File: src/rtl/mem_bus_if_pkg.sv
// mem_bus_if_pkg: shared widths, load/store opcodes, FSM state encoding and
// opcode decode helpers for the MEM-stage data-bus master.
package mem_bus_if_pkg;

   localparam int REG_W      = 32;   // RegBus
   localparam int REG_ADDR_W = 5;    // RegAddrBus
   localparam int ALUOP_W    = 8;    // AluOpBus

   localparam logic             RST_ENABLE = 1'b1;
   localparam logic             STOP       = 1'b1;
   localparam logic [REG_W-1:0] ZERO_WORD  = '0;

   localparam logic [ALUOP_W-1:0] EXE_LB_OP  = 8'b1110_0000;
   localparam logic [ALUOP_W-1:0] EXE_LH_OP  = 8'b1110_0001;
   localparam logic [ALUOP_W-1:0] EXE_LW_OP  = 8'b1110_0011;
   localparam logic [ALUOP_W-1:0] EXE_LBU_OP = 8'b1110_0100;
   localparam logic [ALUOP_W-1:0] EXE_LHU_OP = 8'b1110_0101;
   localparam logic [ALUOP_W-1:0] EXE_SB_OP  = 8'b1110_1000;
   localparam logic [ALUOP_W-1:0] EXE_SH_OP  = 8'b1110_1001;
   localparam logic [ALUOP_W-1:0] EXE_SW_OP  = 8'b1110_1011;

   typedef enum logic [1:0] {
      MEM_IDLE = 2'd0,
      MEM_BUSY = 2'd1,
      MEM_DONE = 2'd2
   } mem_state_t;

   typedef enum logic [1:0] {
      SZ_NONE = 2'd0,
      SZ_BYTE = 2'd1,
      SZ_HALF = 2'd2,
      SZ_WORD = 2'd3
   } acc_size_t;

   typedef struct packed {
      logic      is_mem;
      logic      is_store;
      logic      is_signed;
      acc_size_t size;
   } mem_op_t;

   // Classify an aluop into access size, direction and load extension.
   function automatic mem_op_t decode_op(input logic [ALUOP_W-1:0] op);
      mem_op_t d;
      d.is_mem    = 1'b0;
      d.is_store  = 1'b0;
      d.is_signed = 1'b0;
      d.size      = SZ_NONE;
      case (op)
         EXE_LB_OP:  d = '{1'b1, 1'b0, 1'b1, SZ_BYTE};
         EXE_LBU_OP: d = '{1'b1, 1'b0, 1'b0, SZ_BYTE};
         EXE_LH_OP:  d = '{1'b1, 1'b0, 1'b1, SZ_HALF};
         EXE_LHU_OP: d = '{1'b1, 1'b0, 1'b0, SZ_HALF};
         EXE_LW_OP:  d = '{1'b1, 1'b0, 1'b0, SZ_WORD};
         EXE_SB_OP:  d = '{1'b1, 1'b1, 1'b0, SZ_BYTE};
         EXE_SH_OP:  d = '{1'b1, 1'b1, 1'b0, SZ_HALF};
         EXE_SW_OP:  d = '{1'b1, 1'b1, 1'b0, SZ_WORD};
         default:    d.size = SZ_NONE;
      endcase
      return d;
   endfunction

   // Halfword needs addr[0] = 0, word needs addr[1:0] = 0.
   function automatic logic is_misaligned(input logic [ALUOP_W-1:0] op,
                                          input logic [1:0]         offset);
      mem_op_t d;
      d = decode_op(op);
      return ((d.size == SZ_HALF) && offset[0]) ||
             ((d.size == SZ_WORD) && (offset != 2'b00));
   endfunction

endpackage

File: src/rtl/mem_bus_if_if.sv
// mem_bus_if_if: req/ack data bus between the MEM stage (master) and memory
// (slave). Request fields are held by the master until ack.
interface mem_bus_if_if;
   import mem_bus_if_pkg::*;

   logic             bus_req_o;
   logic             bus_we_o;
   logic [REG_W-1:0] bus_addr_o;
   logic [3:0]       bus_sel_o;
   logic [REG_W-1:0] bus_wdata_o;
   logic             bus_err_o;
   logic             bus_ack_i;
   logic [REG_W-1:0] bus_rdata_i;

   modport master (
      output bus_req_o, bus_we_o, bus_addr_o, bus_sel_o, bus_wdata_o, bus_err_o,
      input  bus_ack_i, bus_rdata_i
   );

   modport slave (
      input  bus_req_o, bus_we_o, bus_addr_o, bus_sel_o, bus_wdata_o, bus_err_o,
      output bus_ack_i, bus_rdata_i
   );
endinterface

File: src/rtl/mem_bus_if_fmt.sv
// mem_fmt: combinational big-endian lane formatter. Produces the byte-lane
// select and replicated store word for an access, and extracts/extends the
// addressed byte or halfword from a read word.
module mem_fmt
   import mem_bus_if_pkg::*;
(
   input  logic [ALUOP_W-1:0] op,
   input  logic [1:0]         offset,
   input  logic [REG_W-1:0]   store_data,
   input  logic [REG_W-1:0]   load_raw,
   output logic               is_mem,
   output logic               is_store,
   output logic [3:0]         sel,
   output logic [REG_W-1:0]   store_word,
   output logic [REG_W-1:0]   load_data
);

   mem_op_t    dec;
   logic [7:0] lanes [4];
   logic [7:0] byte_lane;
   logic [15:0] half_lane;

   assign dec      = decode_op(op);
   assign is_mem   = dec.is_mem;
   assign is_store = dec.is_store;

   // Lane 0 is the most significant byte (big-endian).
   for (genvar gi = 0; gi < 4; gi++) begin : g_lane
      assign lanes[gi] = load_raw[REG_W-1-8*gi -: 8];
   end

   // Lane select, store replication and load extension by access size.
   always_comb begin
      sel        = 4'b0000;
      store_word = ZERO_WORD;
      load_data  = ZERO_WORD;
      byte_lane  = lanes[offset];
      half_lane  = offset[1] ? {lanes[2], lanes[3]} : {lanes[0], lanes[1]};
      case (dec.size)
         SZ_BYTE: begin
            case (offset)
               2'b00:   sel = 4'b1000;
               2'b01:   sel = 4'b0100;
               2'b10:   sel = 4'b0010;
               default: sel = 4'b0001;
            endcase
            store_word = {4{store_data[7:0]}};
            load_data  = {{24{dec.is_signed & byte_lane[7]}}, byte_lane};
         end
         SZ_HALF: begin
            sel        = offset[1] ? 4'b0011 : 4'b1100;
            store_word = {2{store_data[15:0]}};
            load_data  = {{16{dec.is_signed & half_lane[15]}}, half_lane};
         end
         SZ_WORD: begin
            sel        = 4'b1111;
            store_word = store_data;
            load_data  = load_raw;
         end
         default: begin
            sel = 4'b0000;
         end
      endcase
   end

endmodule

File: src/rtl/mem_bus_if.sv
// mem_bus_if: MEM-stage data-bus master. Issues one req/ack access per
// load/store, stalls the pipeline until it completes and then presents the
// write-back fields to MEM/WB until the MEM stage is released.
// Optional feature macro: MEM_ALIGN_EXC_EN (misaligned halfword/word accesses
// raise adel_o/ades_o instead of touching the bus).
module mem_bus_if
   import mem_bus_if_pkg::*;
#(
   parameter int unsigned TIMEOUT = 255
)
(
   input  logic                  clk,
   input  logic                  rst,
   input  logic [5:0]            stall,
   input  logic [ALUOP_W-1:0]    aluop_i,
   input  logic [REG_W-1:0]      mem_addr_i,
   input  logic [REG_W-1:0]      reg2_i,
   input  logic [REG_ADDR_W-1:0] wd_i,
   input  logic                  wreg_i,
   input  logic [REG_W-1:0]      wdata_i,
   output logic [REG_ADDR_W-1:0] wd_o,
   output logic                  wreg_o,
   output logic [REG_W-1:0]      wdata_o,
   output logic                  stallreq_o,
   mem_bus_if_if.master          bus
`ifdef MEM_ALIGN_EXC_EN
   ,
   output logic                  adel_o,
   output logic                  ades_o
`endif
);

   localparam int CNT_W = (TIMEOUT > 1) ? $clog2(TIMEOUT + 1) : 1;
   localparam logic [CNT_W-1:0] CNT_LAST = (TIMEOUT == 0) ? '0 : CNT_W'(TIMEOUT - 1);

   mem_state_t         state_reg;
   logic               req_reg;
   logic               we_reg;
   logic [REG_W-1:0]   addr_reg;
   logic [3:0]         sel_reg;
   logic [REG_W-1:0]   wdata_reg;
   logic               err_reg;
   logic [REG_W-1:0]   rdata_reg;
   logic [CNT_W-1:0]   cnt_reg;
   logic [ALUOP_W-1:0] op_reg;
   logic [1:0]         off_reg;
   logic               adel_reg;
   logic               ades_reg;

   logic [ALUOP_W-1:0] fmt_op;
   logic [1:0]         fmt_off;
   logic               fmt_is_mem;
   logic               fmt_is_store;
   logic [3:0]         fmt_sel;
   logic [REG_W-1:0]   fmt_store;
   logic [REG_W-1:0]   fmt_load;
   logic               align_fault;
   logic               timeout_hit;
   logic               unused_stall;

   // Only bit 3 (MEM stage held) concerns this stage.
   assign unused_stall = ^{stall[5:4], stall[2:0]};

   // In IDLE the formatter sees the incoming op; afterwards the latched op,
   // so the load extension stays tied to the access actually performed.
   assign fmt_op  = (state_reg == MEM_IDLE) ? aluop_i : op_reg;
   assign fmt_off = (state_reg == MEM_IDLE) ? mem_addr_i[1:0] : off_reg;

   mem_fmt u_fmt (
      .op         (fmt_op),
      .offset     (fmt_off),
      .store_data (reg2_i),
      .load_raw   (rdata_reg),
      .is_mem     (fmt_is_mem),
      .is_store   (fmt_is_store),
      .sel        (fmt_sel),
      .store_word (fmt_store),
      .load_data  (fmt_load)
   );

`ifdef MEM_ALIGN_EXC_EN
   assign align_fault = is_misaligned(aluop_i, mem_addr_i[1:0]);
`else
   assign align_fault = 1'b0;
`endif

   assign timeout_hit = (TIMEOUT != 0) && (cnt_reg == CNT_LAST);

   // Access FSM: issue, wait for ack or timeout, hold result until released.
   always_ff @(posedge clk) begin
      if (rst == RST_ENABLE) begin
         state_reg <= MEM_IDLE;
         req_reg   <= 1'b0;
         we_reg    <= 1'b0;
         addr_reg  <= ZERO_WORD;
         sel_reg   <= 4'b0000;
         wdata_reg <= ZERO_WORD;
         err_reg   <= 1'b0;
         rdata_reg <= ZERO_WORD;
         cnt_reg   <= '0;
         op_reg    <= '0;
         off_reg   <= 2'b00;
         adel_reg  <= 1'b0;
         ades_reg  <= 1'b0;
      end else begin
         err_reg <= 1'b0;
         case (state_reg)
            MEM_IDLE: begin
               if (fmt_is_mem) begin
                  op_reg  <= aluop_i;
                  off_reg <= mem_addr_i[1:0];
                  cnt_reg <= '0;
                  if (align_fault) begin
                     adel_reg  <= ~fmt_is_store;
                     ades_reg  <= fmt_is_store;
                     state_reg <= MEM_DONE;
                  end else begin
                     req_reg   <= 1'b1;
                     we_reg    <= fmt_is_store;
                     addr_reg  <= {mem_addr_i[REG_W-1:2], 2'b00};
                     sel_reg   <= fmt_sel;
                     wdata_reg <= fmt_store;
                     state_reg <= MEM_BUSY;
                  end
               end
            end
            MEM_BUSY: begin
               if (bus.bus_ack_i) begin
                  rdata_reg <= bus.bus_rdata_i;
                  req_reg   <= 1'b0;
                  state_reg <= MEM_DONE;
               end else if (timeout_hit) begin
                  rdata_reg <= ZERO_WORD;
                  req_reg   <= 1'b0;
                  err_reg   <= 1'b1;
                  state_reg <= MEM_DONE;
               end else if (TIMEOUT != 0) begin
                  cnt_reg <= cnt_reg + 1'b1;
               end
            end
            MEM_DONE: begin
               if (stall[3] != STOP) begin
                  adel_reg  <= 1'b0;
                  ades_reg  <= 1'b0;
                  state_reg <= MEM_IDLE;
               end
            end
            default: begin
               state_reg <= MEM_IDLE;
            end
         endcase
      end
   end

   assign bus.bus_req_o   = req_reg;
   assign bus.bus_we_o    = we_reg;
   assign bus.bus_addr_o  = addr_reg;
   assign bus.bus_sel_o   = sel_reg;
   assign bus.bus_wdata_o = wdata_reg;
   assign bus.bus_err_o   = err_reg;

`ifdef MEM_ALIGN_EXC_EN
   assign adel_o = (state_reg == MEM_DONE) & adel_reg;
   assign ades_o = (state_reg == MEM_DONE) & ades_reg;
`endif

   // Write-back fields and stall request; loads return data only in DONE.
   always_comb begin
      wd_o       = wd_i;
      wreg_o     = wreg_i;
      wdata_o    = wdata_i;
      stallreq_o = 1'b0;
      case (state_reg)
         MEM_IDLE: stallreq_o = fmt_is_mem;
         MEM_BUSY: stallreq_o = 1'b1;
         MEM_DONE: begin
            if (!fmt_is_store) begin
               wdata_o = fmt_load;
            end
            if (adel_reg | ades_reg) begin
               wreg_o = 1'b0;
            end
         end
         default: stallreq_o = 1'b0;
      endcase
   end

endmodule

File: src/flat_wrapper.sv
// flat-port wrapper written by rule: the top's interface ports become plain ports
module mem_bus_if_flat import mem_bus_if_pkg::*;
#(
   parameter int unsigned TIMEOUT = 255
)
  (clk, rst, stall, aluop_i, mem_addr_i, reg2_i, wd_i, wreg_i, wdata_i, wd_o, wreg_o, wdata_o, stallreq_o, bus_bus_req_o, bus_bus_we_o, bus_bus_addr_o, bus_bus_sel_o, bus_bus_wdata_o, bus_bus_err_o, bus_bus_ack_i, bus_bus_rdata_i);
  mem_bus_if_if bus_i ();
  input  logic clk;
  input  logic rst;
  input  logic [5:0] stall;
  input  logic [ALUOP_W-1:0] aluop_i;
  input  logic [REG_W-1:0] mem_addr_i;
  input  logic [REG_W-1:0] reg2_i;
  input  logic [REG_ADDR_W-1:0] wd_i;
  input  logic wreg_i;
  input  logic [REG_W-1:0] wdata_i;
  output logic [REG_ADDR_W-1:0] wd_o;
  output logic wreg_o;
  output logic [REG_W-1:0] wdata_o;
  output logic stallreq_o;
  output wire logic [$bits(bus_i.bus_req_o)-1:0] bus_bus_req_o;
  output wire logic [$bits(bus_i.bus_we_o)-1:0] bus_bus_we_o;
  output wire logic [$bits(bus_i.bus_addr_o)-1:0] bus_bus_addr_o;
  output wire logic [$bits(bus_i.bus_sel_o)-1:0] bus_bus_sel_o;
  output wire logic [$bits(bus_i.bus_wdata_o)-1:0] bus_bus_wdata_o;
  output wire logic [$bits(bus_i.bus_err_o)-1:0] bus_bus_err_o;
  input wire logic [$bits(bus_i.bus_ack_i)-1:0] bus_bus_ack_i;
  input wire logic [$bits(bus_i.bus_rdata_i)-1:0] bus_bus_rdata_i;
  assign bus_bus_req_o = bus_i.bus_req_o;
  assign bus_bus_we_o = bus_i.bus_we_o;
  assign bus_bus_addr_o = bus_i.bus_addr_o;
  assign bus_bus_sel_o = bus_i.bus_sel_o;
  assign bus_bus_wdata_o = bus_i.bus_wdata_o;
  assign bus_bus_err_o = bus_i.bus_err_o;
  assign bus_i.bus_ack_i = bus_bus_ack_i;
  assign bus_i.bus_rdata_i = bus_bus_rdata_i;
  mem_bus_if #(.TIMEOUT(TIMEOUT)) u_core (.clk(clk), .rst(rst), .stall(stall), .aluop_i(aluop_i), .mem_addr_i(mem_addr_i), .reg2_i(reg2_i), .wd_i(wd_i), .wreg_i(wreg_i), .wdata_i(wdata_i), .wd_o(wd_o), .wreg_o(wreg_o), .wdata_o(wdata_o), .stallreq_o(stallreq_o), .bus(bus_i));
endmodule
File: config.mk
export PLATFORM = asap7
export DESIGN_NAME = mem_bus_if_flat
export DESIGN_NICKNAME = d
export VERILOG_FILES = /design/src/rtl/mem_bus_if_pkg.sv /design/src/rtl/mem_bus_if_if.sv /design/src/rtl/mem_bus_if_fmt.sv /design/src/rtl/mem_bus_if.sv /design/src/flat_wrapper.sv
export SDC_FILE = /design/constraint.sdc
export NUM_CORES = 1
export LEC_CHECK = 0
export ABC_AREA = 1
export BUFFER_PORTS_ARGS = -buffer_cell BUFx2_ASAP7_75t_R
export CAP_MARGIN = 20
export CORE_MARGIN = 1.5
export CORE_UTILIZATION = 55
export CORNER = WC
export DETAILED_ROUTE_END_ITERATION = 12
export GPL_TIMING_DRIVEN = 0
export PLACE_DENSITY = 0.84
export SYNTH_ARGS = -nofsm -noshare
export SYNTH_HDL_FRONTEND = slang
export SYNTH_HIERARCHICAL = 1
export SYNTH_MINIMUM_KEEP_SIZE = 0
export SYNTH_SLANG_ARGS = --single-unit
File: constraint.sdc
# times in ps, capacitances in fF
create_clock -name clk -period 2040 [get_ports clk]
set_input_delay 102 -clock clk [delete_from_list [all_inputs] [get_ports clk]]
set_output_delay 102 -clock clk [all_outputs]
set_load 2 [all_outputs]
After elaboration in Yosys (flattened, before gate mapping)
Cells that the tools add are included.
{ "word_totals": {"ff_bits": 121, "input_bits": 151, "output_inout_bits": 110, "wordCells": 86} }
{ "op_classes": {"addsub": 1, "order_cmp": 1, "n_eq_ne": 21, "n_mux": 32, "bitwise": 4, "n_reduce_logical": 16} }
{ "ops": {"columns": ["operator", "n"], "rows": [
  ["case mux 32 bit (3 select lines)", 2],
  ["2-to-1 mux 32 bit", 4],
  ["== test 8 bit (second input constant)", 9],
  ["2-to-1 mux 8 bit", 6],
  ["case mux 4 bit (3 select lines)", 2],
  ["binary-select mux 8 bit (select 2 bit)", 1],
  ["2-to-1 mux 16 bit", 1],
  ["case mux 8 bit (2 select lines)", 1],
  ["OR reduction 3 bit", 5],
  ["case mux 2 bit (3 select lines)", 2],
  ["2-to-1 mux 2 bit", 5],
  ["case mux 3 bit (3 select lines)", 1],
  ["adder 8 x 1 -> 8 bit (second input constant)", 1],
  ["== test 2 bit (second input constant)", 4],
  ["== test 2 x 1 -> 1 bit (second input constant)", 3],
  ["inequality test 2 bit (second input constant)", 3],
  ["AND reduction 3 bit", 2],
  ["logical NOT 2 bit", 2],
  ["2-to-1 mux 1 bit", 4],
  ["2-to-1 mux 4 bit", 1],
  ["case mux 1 bit (2 select lines)", 2],
  ["AND reduction 2 bit", 2],
  ["AND reduction 4 bit", 1],
  ["nonzero test 2 bit", 2],
  ["other kinds (7)", 9]
]} }

Longest topological paths before layout
Gate-level depths: netlist (run 1).
{ "logic_depth": {"word_depth": 10, "mapped_depth": 18, "mapped_depth_nobuf": 13} }

By module
Netlist (run 1), hierarchy kept.
{ "modules_own_cells": {"columns": ["mod", "instances", "cells_per_inst", "area_per_inst_um2", "seq_area_each_um2"], "rows": [
  ["mem_bus_if", 1, 754, 89.827, 35.284],
  ["mem_fmt", 1, 317, 31.945, 0.000]
]} }

Worst setup path before layout (run 1)
OpenSTA, ideal clock, no wires.
{ "synth_timing": {"kind": "register to output", "start": "register u_core.state_reg[0]", "end": "output port wdata_o[11]", "arrival_time_ps": 629.5, "required_ps": 1938.0, "slack_ps": 1308.5, "path_stages_with_launch": 15, "n_path_buf": 2, "path_cell_list": "DFFHQNx1 AND2x2 BUFx2 NOR2x1 AO21x1 NOR2x2 NAND2x2 NOR2x2 OAI21x1 NOR2x2 BUFx12f NOR2x2 NAND2x2 OR4x1 OA21x2"} }
{ "synth_between": {"elab_cells_between_ends": 32, "classes_between": "eq/ne: 12; mux: 11; bitwise: 2; reduce/logical: 7"} }
{ "synth_rtl": {"columns": ["element", "line", "rtl"], "rows": [
  ["from (decl)", "mem_bus_if.sv:36", "mem_state_t state_reg;"],
  ["from (signal assigned)", "mem_bus_if.sv:92", "state_reg <= MEM_IDLE;"],
  ["from (signal assigned)", "mem_bus_if.sv:116", "state_reg <= MEM_DONE;"],
  ["from (signal assigned)", "mem_bus_if.sv:123", "state_reg <= MEM_BUSY;"],
  ["logical NOT 2 bit (*)", "mem_bus_if.sv:66", "assign fmt_op = (state_reg == MEM_IDLE) ? aluop_i : op_reg;"],
  ["2-to-1 mux 8 bit (*)", "mem_bus_if.sv:66", null],
  ["named net u_core.fmt_op[1]", "mem_bus_if.sv:50", "logic [ALUOP_W-1:0] fmt_op;"],
  ["== test 8 bit", "mem_bus_if_pkg.sv:49", "case (op)"],
  ["OR reduction 3 bit (no line) / OR reduction 2 bit (equally long branches)", null, null],
  ["case mux 2 bit (3 select lines) / case mux 3 bit (3 select lines) (equally long branches)", "mem_bus_if_pkg.sv:49", null],
  ["== test 2 bit, or another cell as far along", "mem_bus_if_fmt.sv:39", "case (dec.size)"],
  ["case mux 32 bit (3 select lines) (*)", "mem_bus_if_fmt.sv:39", null],
  ["named net u_core.fmt_load[11]", "mem_bus_if.sv:56", "logic [REG_W-1:0] fmt_load;"],
  ["2-to-1 mux 32 bit (*)", "mem_bus_if.sv:177", "if (!fmt_is_store) begin"],
  ["2-to-1 mux 32 bit (*)", "mem_bus_if.sv:173", "case (state_reg)"],
  ["to (decl)", "flat_wrapper.sv:19", "output logic [REG_W-1:0] wdata_o;"]
]} }
The timed path passes the listed nets; every way through them passes the cells marked *. The select of a mux whose other input is x is not followed.

Worst setup path after layout (run 1)
{ "layout_timing": {"start": "register u_core.state_reg[0]", "end": "output port wdata_o[28]"} }
{ "layout_between": {"elab_cells_between_ends": 33, "classes_between": "eq/ne: 12; mux: 11; bitwise: 3; reduce/logical: 7"} }
{ "layout_rtl": {"columns": ["element", "line"], "rows": [
  ["logical NOT 2 bit (*)", "mem_bus_if.sv:66"],
  ["2-to-1 mux 8 bit (*)", "mem_bus_if.sv:66"],
  ["named net u_core.fmt_op[1]", "mem_bus_if.sv:50"],
  ["== test 8 bit", "mem_bus_if_pkg.sv:49"],
  ["OR reduction 3 bit (no line) / OR reduction 2 bit (equally long branches)", null],
  ["case mux 2 bit (3 select lines) / case mux 3 bit (3 select lines) (equally long branches)", "mem_bus_if_pkg.sv:49"],
  ["== test 2 bit, or another cell as far along", "mem_bus_if_fmt.sv:39"],
  ["case mux 32 bit (3 select lines) (*)", "mem_bus_if_fmt.sv:39"],
  ["named net u_core.fmt_load[28]", "mem_bus_if.sv:56"],
  ["2-to-1 mux 32 bit (*)", "mem_bus_if.sv:177"],
  ["2-to-1 mux 32 bit (*)", "mem_bus_if.sv:173"]
]} }
Marked as above.

==> impl_metrics.yaml, run 1 <==
pwr:
  ir_drop_uv: 527
  finalPower_w: 0.000152
  leakage_nw: 2190
  p_per_area_nw_per_um2: 1010
floorplan:
  initial_core_util_pct: 56.2
  coreArea_um2: 217
  die_x_um: 17.9
  die_h_um: 17.9
  dieArea_um2: 320
  ios: 261
  num_rows: 54
placed_design:
  port_buffers: 246
  gp_congestion: 0.587
  dpl_cell_area_um2: 143
  dp_hpwl_um: 2510
grt:
  grt.m4_usage_pct: 3.71
  use_m3_pct: 22.9
  overflow: 0
  grt_usage_pct: 11.6
  grt_max_degree: 17
  grt_busiest_layer: "M2"
  m2_usage_pct: 25.8
  grt_pass1_wl_um: 4790
  grt_pass1_vias: 9395
clocking:
  cts_hold_buf: 0
  clock_latency_ps: 126
  cts_num_sinks: 121
  postCtsSetupBuffers: 0
  clk_path_buf_depth: 2
  ctsResizeCount: 0
  clk_pin_slew_ps: 25
  htree_levels: 4
  numCtsBuffers: 17
  tritoncts: "done"
  clock-root-buffer: "BUFx4"
route:
  wl_per_cell_um: 2.14
  antenna_left: 0
  wl_um: 3120
  vias_per_cell: 6.84
  post-route-drc-count: 0
  drt_iter0_markers: 139
  dr.pass1.iters: 4
  routed-via-count: 9970
logic_synthesis:
  syn_avg_cell_area_um2: 0.114
  ys_seq_elements: 121
  yosys_warnings: 34
  synthCells: 1071
  ys_seq_area_share_pct: 29.0
  synth.distinct_cells: 35
  synth.largest_area_cell: "DFFHQNx1"
  syn-cell-area_um2: 122
  synth_area_leaders: "DFFHQNx1 29%, OA21x2 14%, AOI21x1 6.8%, NAND2x1 6.3%, INVx1 6.2%"
  yosysTopAreaCellShare_pct: 29.0
setup_path:
  critPathKind: "reg -> out"
  crit_required_ps: 1938
  worst-path-max-fanout: 10
  path_cells: "AND2x2 -> BUFx2 -> NOR2x1 -> AO21x1 -> NOR2x2 -> NAND2x2 -> NOR2x2 -> OAI21x1 -> NOR2x2 -> BUFx12f -> NOR2x2 -> NAND2x2 -> OR4x1 -> OA21x2 -> BUFx2"
  critPathMaxStageDelay_ps: 109
  crit_slowest_cell: "DFFHQNx1"
  cpMostUsedCell: "NOR2x2"
  arrival_ps: 869
  crit_path_start_kind: "flip-flop"
  end_kind: "output port"
cells_and_area:
  syn_to_final_growth_pct: 23.2
  final_common_cell: "BUFx2"
  final_cell_mix: "317 x BUFx2, 173 x INVx1, 167 x OA21x2"
  final_area_um2: 150
  n_antenna_cell: 0
  layout.nets: 1488
  fillers: 1163
  drive_gt1_share_pct: 47.2
sta:
  rsz0062_at_grt: "false"
  drv_slew: 0
  slew_headroom_pct: 52.6
  post-route-period-util_pct: 47.6
  skew_ps: 10.9
  tightest_slew_ps: 152
  hold_violations: 0
  whs_ps: 12.4
  period_needed_ps: 971
  setup_viol: 0
  max_freq_mhz: 1030
  fin_setup_tns_ps: 0
worst_hold_path:
  hp-class: "in -> reg"
run:
  maxCapViolCount: 0
outcome:
  status: "finished, final reports clean"
## kinds of logic (layout without fill, tap and decap cells)
group | after synthesis | count (layout) | share of synthesized area, %
other | 1 | 2 | 0.0359
AOI/OAI and AO/OA | 353 | 353 | 30.9
and+or+nand+nor | 315 | 315 | 26.1
DFF | 121 | 121 | 29.0
buffers and inverters | 281 | 559 | 14.0
## path summary, 6_finish.rpt
kind	start	end	slack [ps]	depth (start not counted)
min	mem_addr_i[26]	u_core/bus.bus_addr_o[26]	12	2
max reg2reg	u_core/state_reg[0]	u_core/cnt_reg[7]	1237	16
min reg2reg	u_core/bus.bus_req_o	u_core/bus.bus_req_o	99	3
max	u_core/state_reg[0]	wdata_o[28]	1069	15
## worst max-delay path: cells and delay by family (launching register included)
kind	cells	cell delay [ps]
AND/OR/NAND/NOR	9	343
buffers and inverters	3	142
AO/OA/AOI/OAI	3	141
flip-flops	1	109
## per-stage QoR
| stage | utilization [%] | setup slack, ps | std cells |
|---|---|---|---|
| after floorplan | - | 1309 | 1072 |
| after global placement | 66.0 | 1217 | 1426 |
| after detailed placement | 66.0 | 1209 | 1426 |
| after CTS | 69.3 | 1074 | 1458 |
| after global routing | 69.3 | 1041 | 1458 |
| final | 69.3 | 1069 | 1458 |
## cell type report
| class | count | area [µm²] | area share, % |
|---|---|---|---|
| Clock buffer | 20 | 4.68 | 3.12 |
| Tap cell | 108 | 3.15 | 2.10 |
| Timing Repair Buffer | 246 | 17.9 | 12.0 |
| Sequential cell | 121 | 35.3 | 23.5 |
| Tie cell | 2 | 0.0875 | 0.0583 |
| Inverter | 180 | 8.09 | 5.39 |
| Buffer | 101 | 8.92 | 5.95 |
| Multi-Input combinational cell | 668 | 69.4 | 46.3 |
| Clock inverter | 12 | 2.45 | 1.63 |
## Yosys cell counts
master,count
OR3x1,39
DFFHQNx1,121
NOR2x2,24
AOI21x1,71
AND2x2,18
NOR3x1,1
NAND2x2,26
NOR3x2,1
BUFx3,13
BUFx12f,3
BUFx2,71
AO21x1,40
BUFx5,1
OA211x2,12
NAND3x2,1
BUFx6f,7
AND4x1,1
BUFx4,1
INVx3,1
INVx2,3
INVx4,2
OAI21x1,58
AND3x1,38
AOI22x1,3
AO32x1,2
OR4x1,32
INVx5,1
NOR2x1,41
INVx1,173
OA21x2,167
NAND3x1,3
NAND2x1,88
AND2x4,2
BUFx4f,5
TIELOx1,1
## power breakdown
group	total (W)	switching [W]	leakage, nW	internal [W]
combinational	0.0000230	0.0000112	1760	0.0000100
sequential	0.0000580	0.000000426	306	0.0000573
clock	0.0000706	0.0000283	124	0.0000421
total	0.000152	0.0000400	2190	0.000109
## layer usage
metal	share of wire, %	vias up	routed length [µm]
M7	0	-	0
M6	0	0	0
M5	5.7	0	177
M4	11	154	343
M3	47	701	1480
M2	36	5124	1120
M1	-	3991	-
Note: power is estimated with default switching activity, not from simulation.
==> run 2, diff against run 1 <==
- ABC_AREA: 1 -> 0
- CORE_UTILIZATION: 55 -> 53
- PLACE_DENSITY: 0.84 -> 0.83
- clock period: 2040 -> 940 ps (I/O delays scaled with it)
==> impl_metrics.yaml, run 2 <==
logic_synthesis:
  synth_ff_type: "DFFHQNx1"
  ys_top_cells_by_count: "146 x BUFx2, 135 x INVx1, 121 x DFFHQNx1"
  synth.most_common_cell: "BUFx2"
  syn-cell-area_um2: 106
  ys_seq_area_share_pct: 33.2
  synth.distinct_cells: 36
  ys_seq_elements: 121
  synth_area_leaders: "DFFHQNx1 33%, OA211x2 10%, BUFx2 10%, AND2x2 5.6%, INVx1 5.6%"
  synth.largest_area_cell: "DFFHQNx1"
  yosys_warnings: 34
  yosysTopAreaCellShare_pct: 33.2
  syn_avg_cell_area_um2: 0.117
  async_flop_share_pct: 0
  synthCells: 908
floorplan:
  initial_core_util_pct: 54.7
  die_h_um: 17.2
  dieArea_um2: 294
  num_rows: 51
  coreArea_um2: 194
  ios: 261
  die_x_um: 17.2
setup_path:
  critPathKind: "reg -> out"
  end_kind: "output port"
  crit_path_start_kind: "flip-flop"
  crit_required_ps: 893
  path_cells: "BUFx8 -> NAND2x1 -> BUFx2 -> NAND2x1 -> OA21x2 -> INVx1 -> AND3x1 -> OA21x2 -> BUFx3 -> AND3x1 -> BUFx2 -> BUFx2 -> AO21x1 -> BUFx2"
  crit_slowest_cell: "DFFHQNx1"
  cpMostUsedCell: "BUFx2"
  critPathMaxStageDelay_ps: 77
  arrival_ps: 841
  worst-path-max-fanout: 11
clocking:
  ctsResizeCount: 0
  postCtsSetupBuffers: 0
  htree_levels: 4
  clock_latency_ps: 122
  clock-root-buffer: "BUFx4"
  tritoncts: "done"
  cts_hold_buf: 67
  numCtsBuffers: 17
  clk_path_buf_depth: 2
  clk_pin_slew_ps: 23
  cts_num_sinks: 121
cells_and_area:
  multi_input_area_um2: 52.0
  final_cell_mix: "466 x BUFx2, 135 x INVx1, 121 x DFFHQNx1"
  drive_gt1_share_pct: 66.0
  final_common_cell: "BUFx2"
  finalNonFillerCells: 1362
  n_antenna_cell: 0
  syn_to_final_growth_pct: 31.1
  fillers: 1006
  post-route-util_pct: 71.7
  layout.nets: 1398
  seqCellArea_um2: 35.3
sta:
  hold_violations: 0
  slew_headroom_pct: 58.6
  drv_slew: 0
  fin_setup_tns_ps: 0
  skew_ps: 9.08
  post-route-period-util_pct: 94.5
  tightest_slew_ps: 132
  whs_ps: 5.68
  rsz0062_at_grt: "false"
  period_needed_ps: 888
  setup_viol: 0
  max_freq_mhz: 1130
grt:
  grt_pass1_wl_um: 4310
  grt_max_degree: 17
  grt_usage_pct: 11.3
  overflow: 0
  grt_pass1_vias: 8307
route:
  drt_iter0_markers: 226
  wl_per_cell_um: 2.08
  dr.pass1.iters: 4
  wl_um: 2830
  vias_per_cell: 6.83
  antenna_left: 0
  post-route-drc-count: 0
  routed-via-count: 9298
run:
  maxCapViolCount: 0
worst_hold_path:
  hp-class: "in -> reg"
placed_design:
  placedCellCount: 1258
  dp_hpwl_um: 2220
  port_buffers: 247
  gp_congestion: 0.562
pwr:
  ir_drop_uv: 1500
  finalPower_w: 0.000339
  p_per_area_nw_per_um2: 2430
  leakage_nw: 2150
outcome:
  status: "finished, final reports clean"
[run 2: worst max-delay path: cells and delay by family (launching register included)]
kind                   cells  cell delay [ps]
flip-flops                 1               77
AO/OA/AOI/OAI              3              136
AND/OR/NAND/NOR            4              157
buffers and inverters      7              343
[run 2: metrics by stage]
stage,setup WS [ps],cell area [µm²]
2_1_floorplan,273,106
3_3_place_gp,193,127
3_5_place_dp,190,127
4_1_cts,56.1,139
5_1_grt,20.9,139
6_report,52.1,139
[run 2: layout make-up]
class	count	share of cell area, %
tie cells	2	0.0628
clock inverters	6	0.607
inverters	135	4.24
clock buffers	26	4.25
plain buffers	166	9.30
flip-flops and latches	121	25.3
multi-input cells	485	37.3
well taps	102	2.14
repair buffers	319	16.7
[run 2: metal layers]
metal  part of all wire (%)  vias up  GRT usage [%]  wire, µm
M1                        -     3661              -         -
M2                       37     4666           26.0      1050
M6                        0        0              0         0
M3                       44      792           20.8      1260
M5                      6.5        2           4.81       183
M7                        0        -              0         0
M4                       12      177           3.56       341
[run 2: cell families (layout without fill, tap and decap cells)]
group	after synthesis	count (layout)	share of synthesized area, %
other	1	2	0.0412
flip-flops	121	121	33.2
AND/OR/NAND/NOR	238	238	20.8
XOR/XNOR	1	1	0.151
AO/OA/AOI/OAI	246	246	28.1
buffers and inverters	301	652	17.8
[run 2: path summary, 6_finish.rpt]
| check | slack, ps | from | to | cells after the start |
|---|---|---|---|---|
| max | 52 | u_core/state_reg[1] | stallreq_o | 14 |
| min reg2reg | 96 | u_core/bus.bus_req_o | u_core/bus.bus_req_o | 2 |
| max reg2reg | 193 | u_core/state_reg[1] | u_core/bus.bus_addr_o[31] | 14 |
| min | 6 | aluop_i[6] | u_core/op_reg[6] | 3 |
[run 2: report_power, final]
part / total (W) / switching (W) / internal, W
combinational: 0.0000504 / 0.0000223 / 0.0000264
sequential: 0.000126 / 0.000000907 / 0.000125
clock: 0.000162 / 0.0000540 / 0.000108
total: 0.000339 / 0.0000772 / 0.000259
==> run 3, diff against run 2 <==
--- a/config.mk
+++ b/config.mk
@@ -6,13 +6,14 @@
 export NUM_CORES = 1
 export LEC_CHECK = 0
-export ABC_AREA = 0
+export ABC_AREA = 1
 export BUFFER_PORTS_ARGS = -buffer_cell BUFx2_ASAP7_75t_R
 export CAP_MARGIN = 20
 export CORE_MARGIN = 1.5
-export CORE_UTILIZATION = 53
+export CORE_UTILIZATION = 55
 export CORNER = WC
+export CTS_CLUSTER_DIAMETER = 50
 export DETAILED_ROUTE_END_ITERATION = 12
 export GPL_TIMING_DRIVEN = 0
-export PLACE_DENSITY = 0.83
+export PLACE_DENSITY = 0.84
 export SYNTH_ARGS = -nofsm -noshare
 export SYNTH_HDL_FRONTEND = slang
==> constraint.sdc (replaced) <==
# times in ps, capacitances in fF
create_clock -name clk -period 940 [get_ports clk]
set_input_delay 188 -clock clk [delete_from_list [all_inputs] [get_ports clk]]
set_output_delay 188 -clock clk [all_outputs]
set_load 2 [all_outputs]
==> impl_metrics.yaml, run 3 (synthesized netlist as in run 1, its figures left out) <==
sta:
  post-route-period-util_pct: 97.4
  skew_ps: 9.99
  max_freq_mhz: 1090
  drv_slew: 0
  setup_ws_ps: 24.1
  whs_ps: 98.5
  hold_violations: 0
  slew_headroom_pct: 51.9
  tightest_slew_ps: 154
  setup_viol: 0
  period_needed_ps: 916
route:
  post-route-drc-count: 0
  drt_iter0_markers: 155
  routed-via-count: 10200
  antenna_left: 0
  wl_per_cell_um: 2.15
  wl_m4_um: 367
  dr.pass1.iters: 4
  wl_m3_um: 1510
  wl_m2_um: 1120
  vias_per_cell: 6.89
  wl_um: 3170
  highest_layer: "M5"
placed_design:
  dp_hpwl_um: 2510
  placedCellCount: 1426
  gp_congestion: 0.587
  port_buffers: 246
  pre_cts_slack_ps: 22.7
setup_path:
  cp_num_buf_inv: 4
  crit_required_ps: 752
  crit_path_start_kind: "flip-flop"
  critPathKind: "reg -> out"
  r2r_slack_ps: 172
  worst-path-max-fanout: 5
  end_kind: "output port"
  critPathMaxStageDelay_ps: 85
  path_cells: "AND2x4 -> BUFx6f -> NOR2x1 -> AO21x1 -> NAND2x2 -> INVx3 -> NAND2x2 -> NOR2x2 -> OAI21x1 -> NOR2x2 -> BUFx6f -> NOR2x2 -> NAND2x2 -> OR4x1 -> OA21x2 -> BUFx2"
  cp_top_family: "simple AND/OR/NAND/NOR gates"
  arrival_ps: 728
  crit_slowest_cell: "DFFHQNx1"
grt:
  grt_pass1_wl_um: 4860
  grt_max_degree: 17
  overflow: 0
  grt_usage_pct: 11.8
  grt_pass1_vias: 9470
floorplan:
  ios: 261
  coreArea_um2: 217
  die_h_um: 17.9
  initial_core_util_pct: 56.2
  num_rows: 54
  dieArea_um2: 320
  die_x_um: 17.9
cells_and_area:
  post-route-util_pct: 70.5
  multi_input_area_um2: 69.8
  syn_to_final_growth_pct: 25.3
  layout.nets: 1504
  finalNonFillerCells: 1474
  final_cell_mix: "315 x BUFx2, 172 x INVx1, 167 x OA21x2"
  seqCellArea_um2: 35.3
  fillers: 1128
  n_antenna_cell: 0
  drive_gt1_share_pct: 48.2
  final_common_cell: "BUFx2"
clocking:
  clk_path_buf_depth: 2
  clock_latency_ps: 126
  cts_num_sinks: 121
  clk_pin_slew_ps: 25
  htree_levels: 4
  clock-root-buffer: "BUFx4"
  tritoncts: "done"
  numCtsBuffers: 17
pwr:
  p_seq_share_pct: 38.3
  p_sw_share_pct: 26.6
  finalPower_w: 0.000328
  power_frac_comb_pct: 14.9
  p_per_area_nw_per_um2: 2150
  net-switching-power_w: 0.0000871
  leakage_nw: 2270
  ir_drop_uv: 1150
  pwr-share-clk_pct: 46.7
  p_int_w: 0.000238
worst_hold_path:
  hp-class: "in -> reg"
outcome:
  status: "finished, final reports clean"
run:
  maxCapViolCount: 0
## run 3: area by class of cell
type,instances,area share (%)
buffer,98,6.05
timing repair buffer,265,13.0
inverter,180,5.31
clock inverter,12,1.61
clock buffer,20,3.07
multi-input combinational,668,45.7
tap,108,2.06
sequential,121,23.1
tie,2,0.0573
## run 3: final timing paths
kind              depth (start not counted)            startpoint                   endpoint
setup / recovery                         16   u_core/state_reg[0]                wdata_o[25]
hold / removal                            2        mem_addr_i[26]  u_core/bus.bus_addr_o[26]
setup reg to reg                         15   u_core/state_reg[0]          u_core/cnt_reg[3]
hold reg to reg                           3  u_core/bus.bus_req_o       u_core/bus.bus_req_o
## run 3: power groups by stage
stage	clock network (W)	registers, W	logic, W
3_3_place_gp	0	0.000130	0.0000473
3_5_place_dp	0	0.000130	0.0000476
5_1_grt	0.000158	0.000126	0.0000510
4_1_cts	0.000154	0.000126	0.0000488
2_1_floorplan	0	0.000130	0.0000306
6_report	0.000153	0.000126	0.0000489
## run 3: per-stage QoR
| stage | TNS, ps | cell area (µm²) |
|---|---|---|
| final | 0 | 153 |
| after CTS | 0 | 152 |
| after floorplan | 0 | 122 |
| after global placement | 0 | 143 |
| after detailed placement | 0 | 143 |
| after global routing | -1.79 | 153 |
## run 3: per-layer routing
metal	vias up	global-route usage (%)
M3	785	23.4
M1	4023	-
M4	156	3.91
M7	-	0
M2	5199	25.9
M5	0	4.20
M6	0	0
## run 3: timing repair
action	in CTS	in global routing
cloned	3	0
setup buffers	12	4
pin swaps	8	7
hold buffers	0	0
gates resized for setup	38	1
endpoints found under the setup margin	32	32
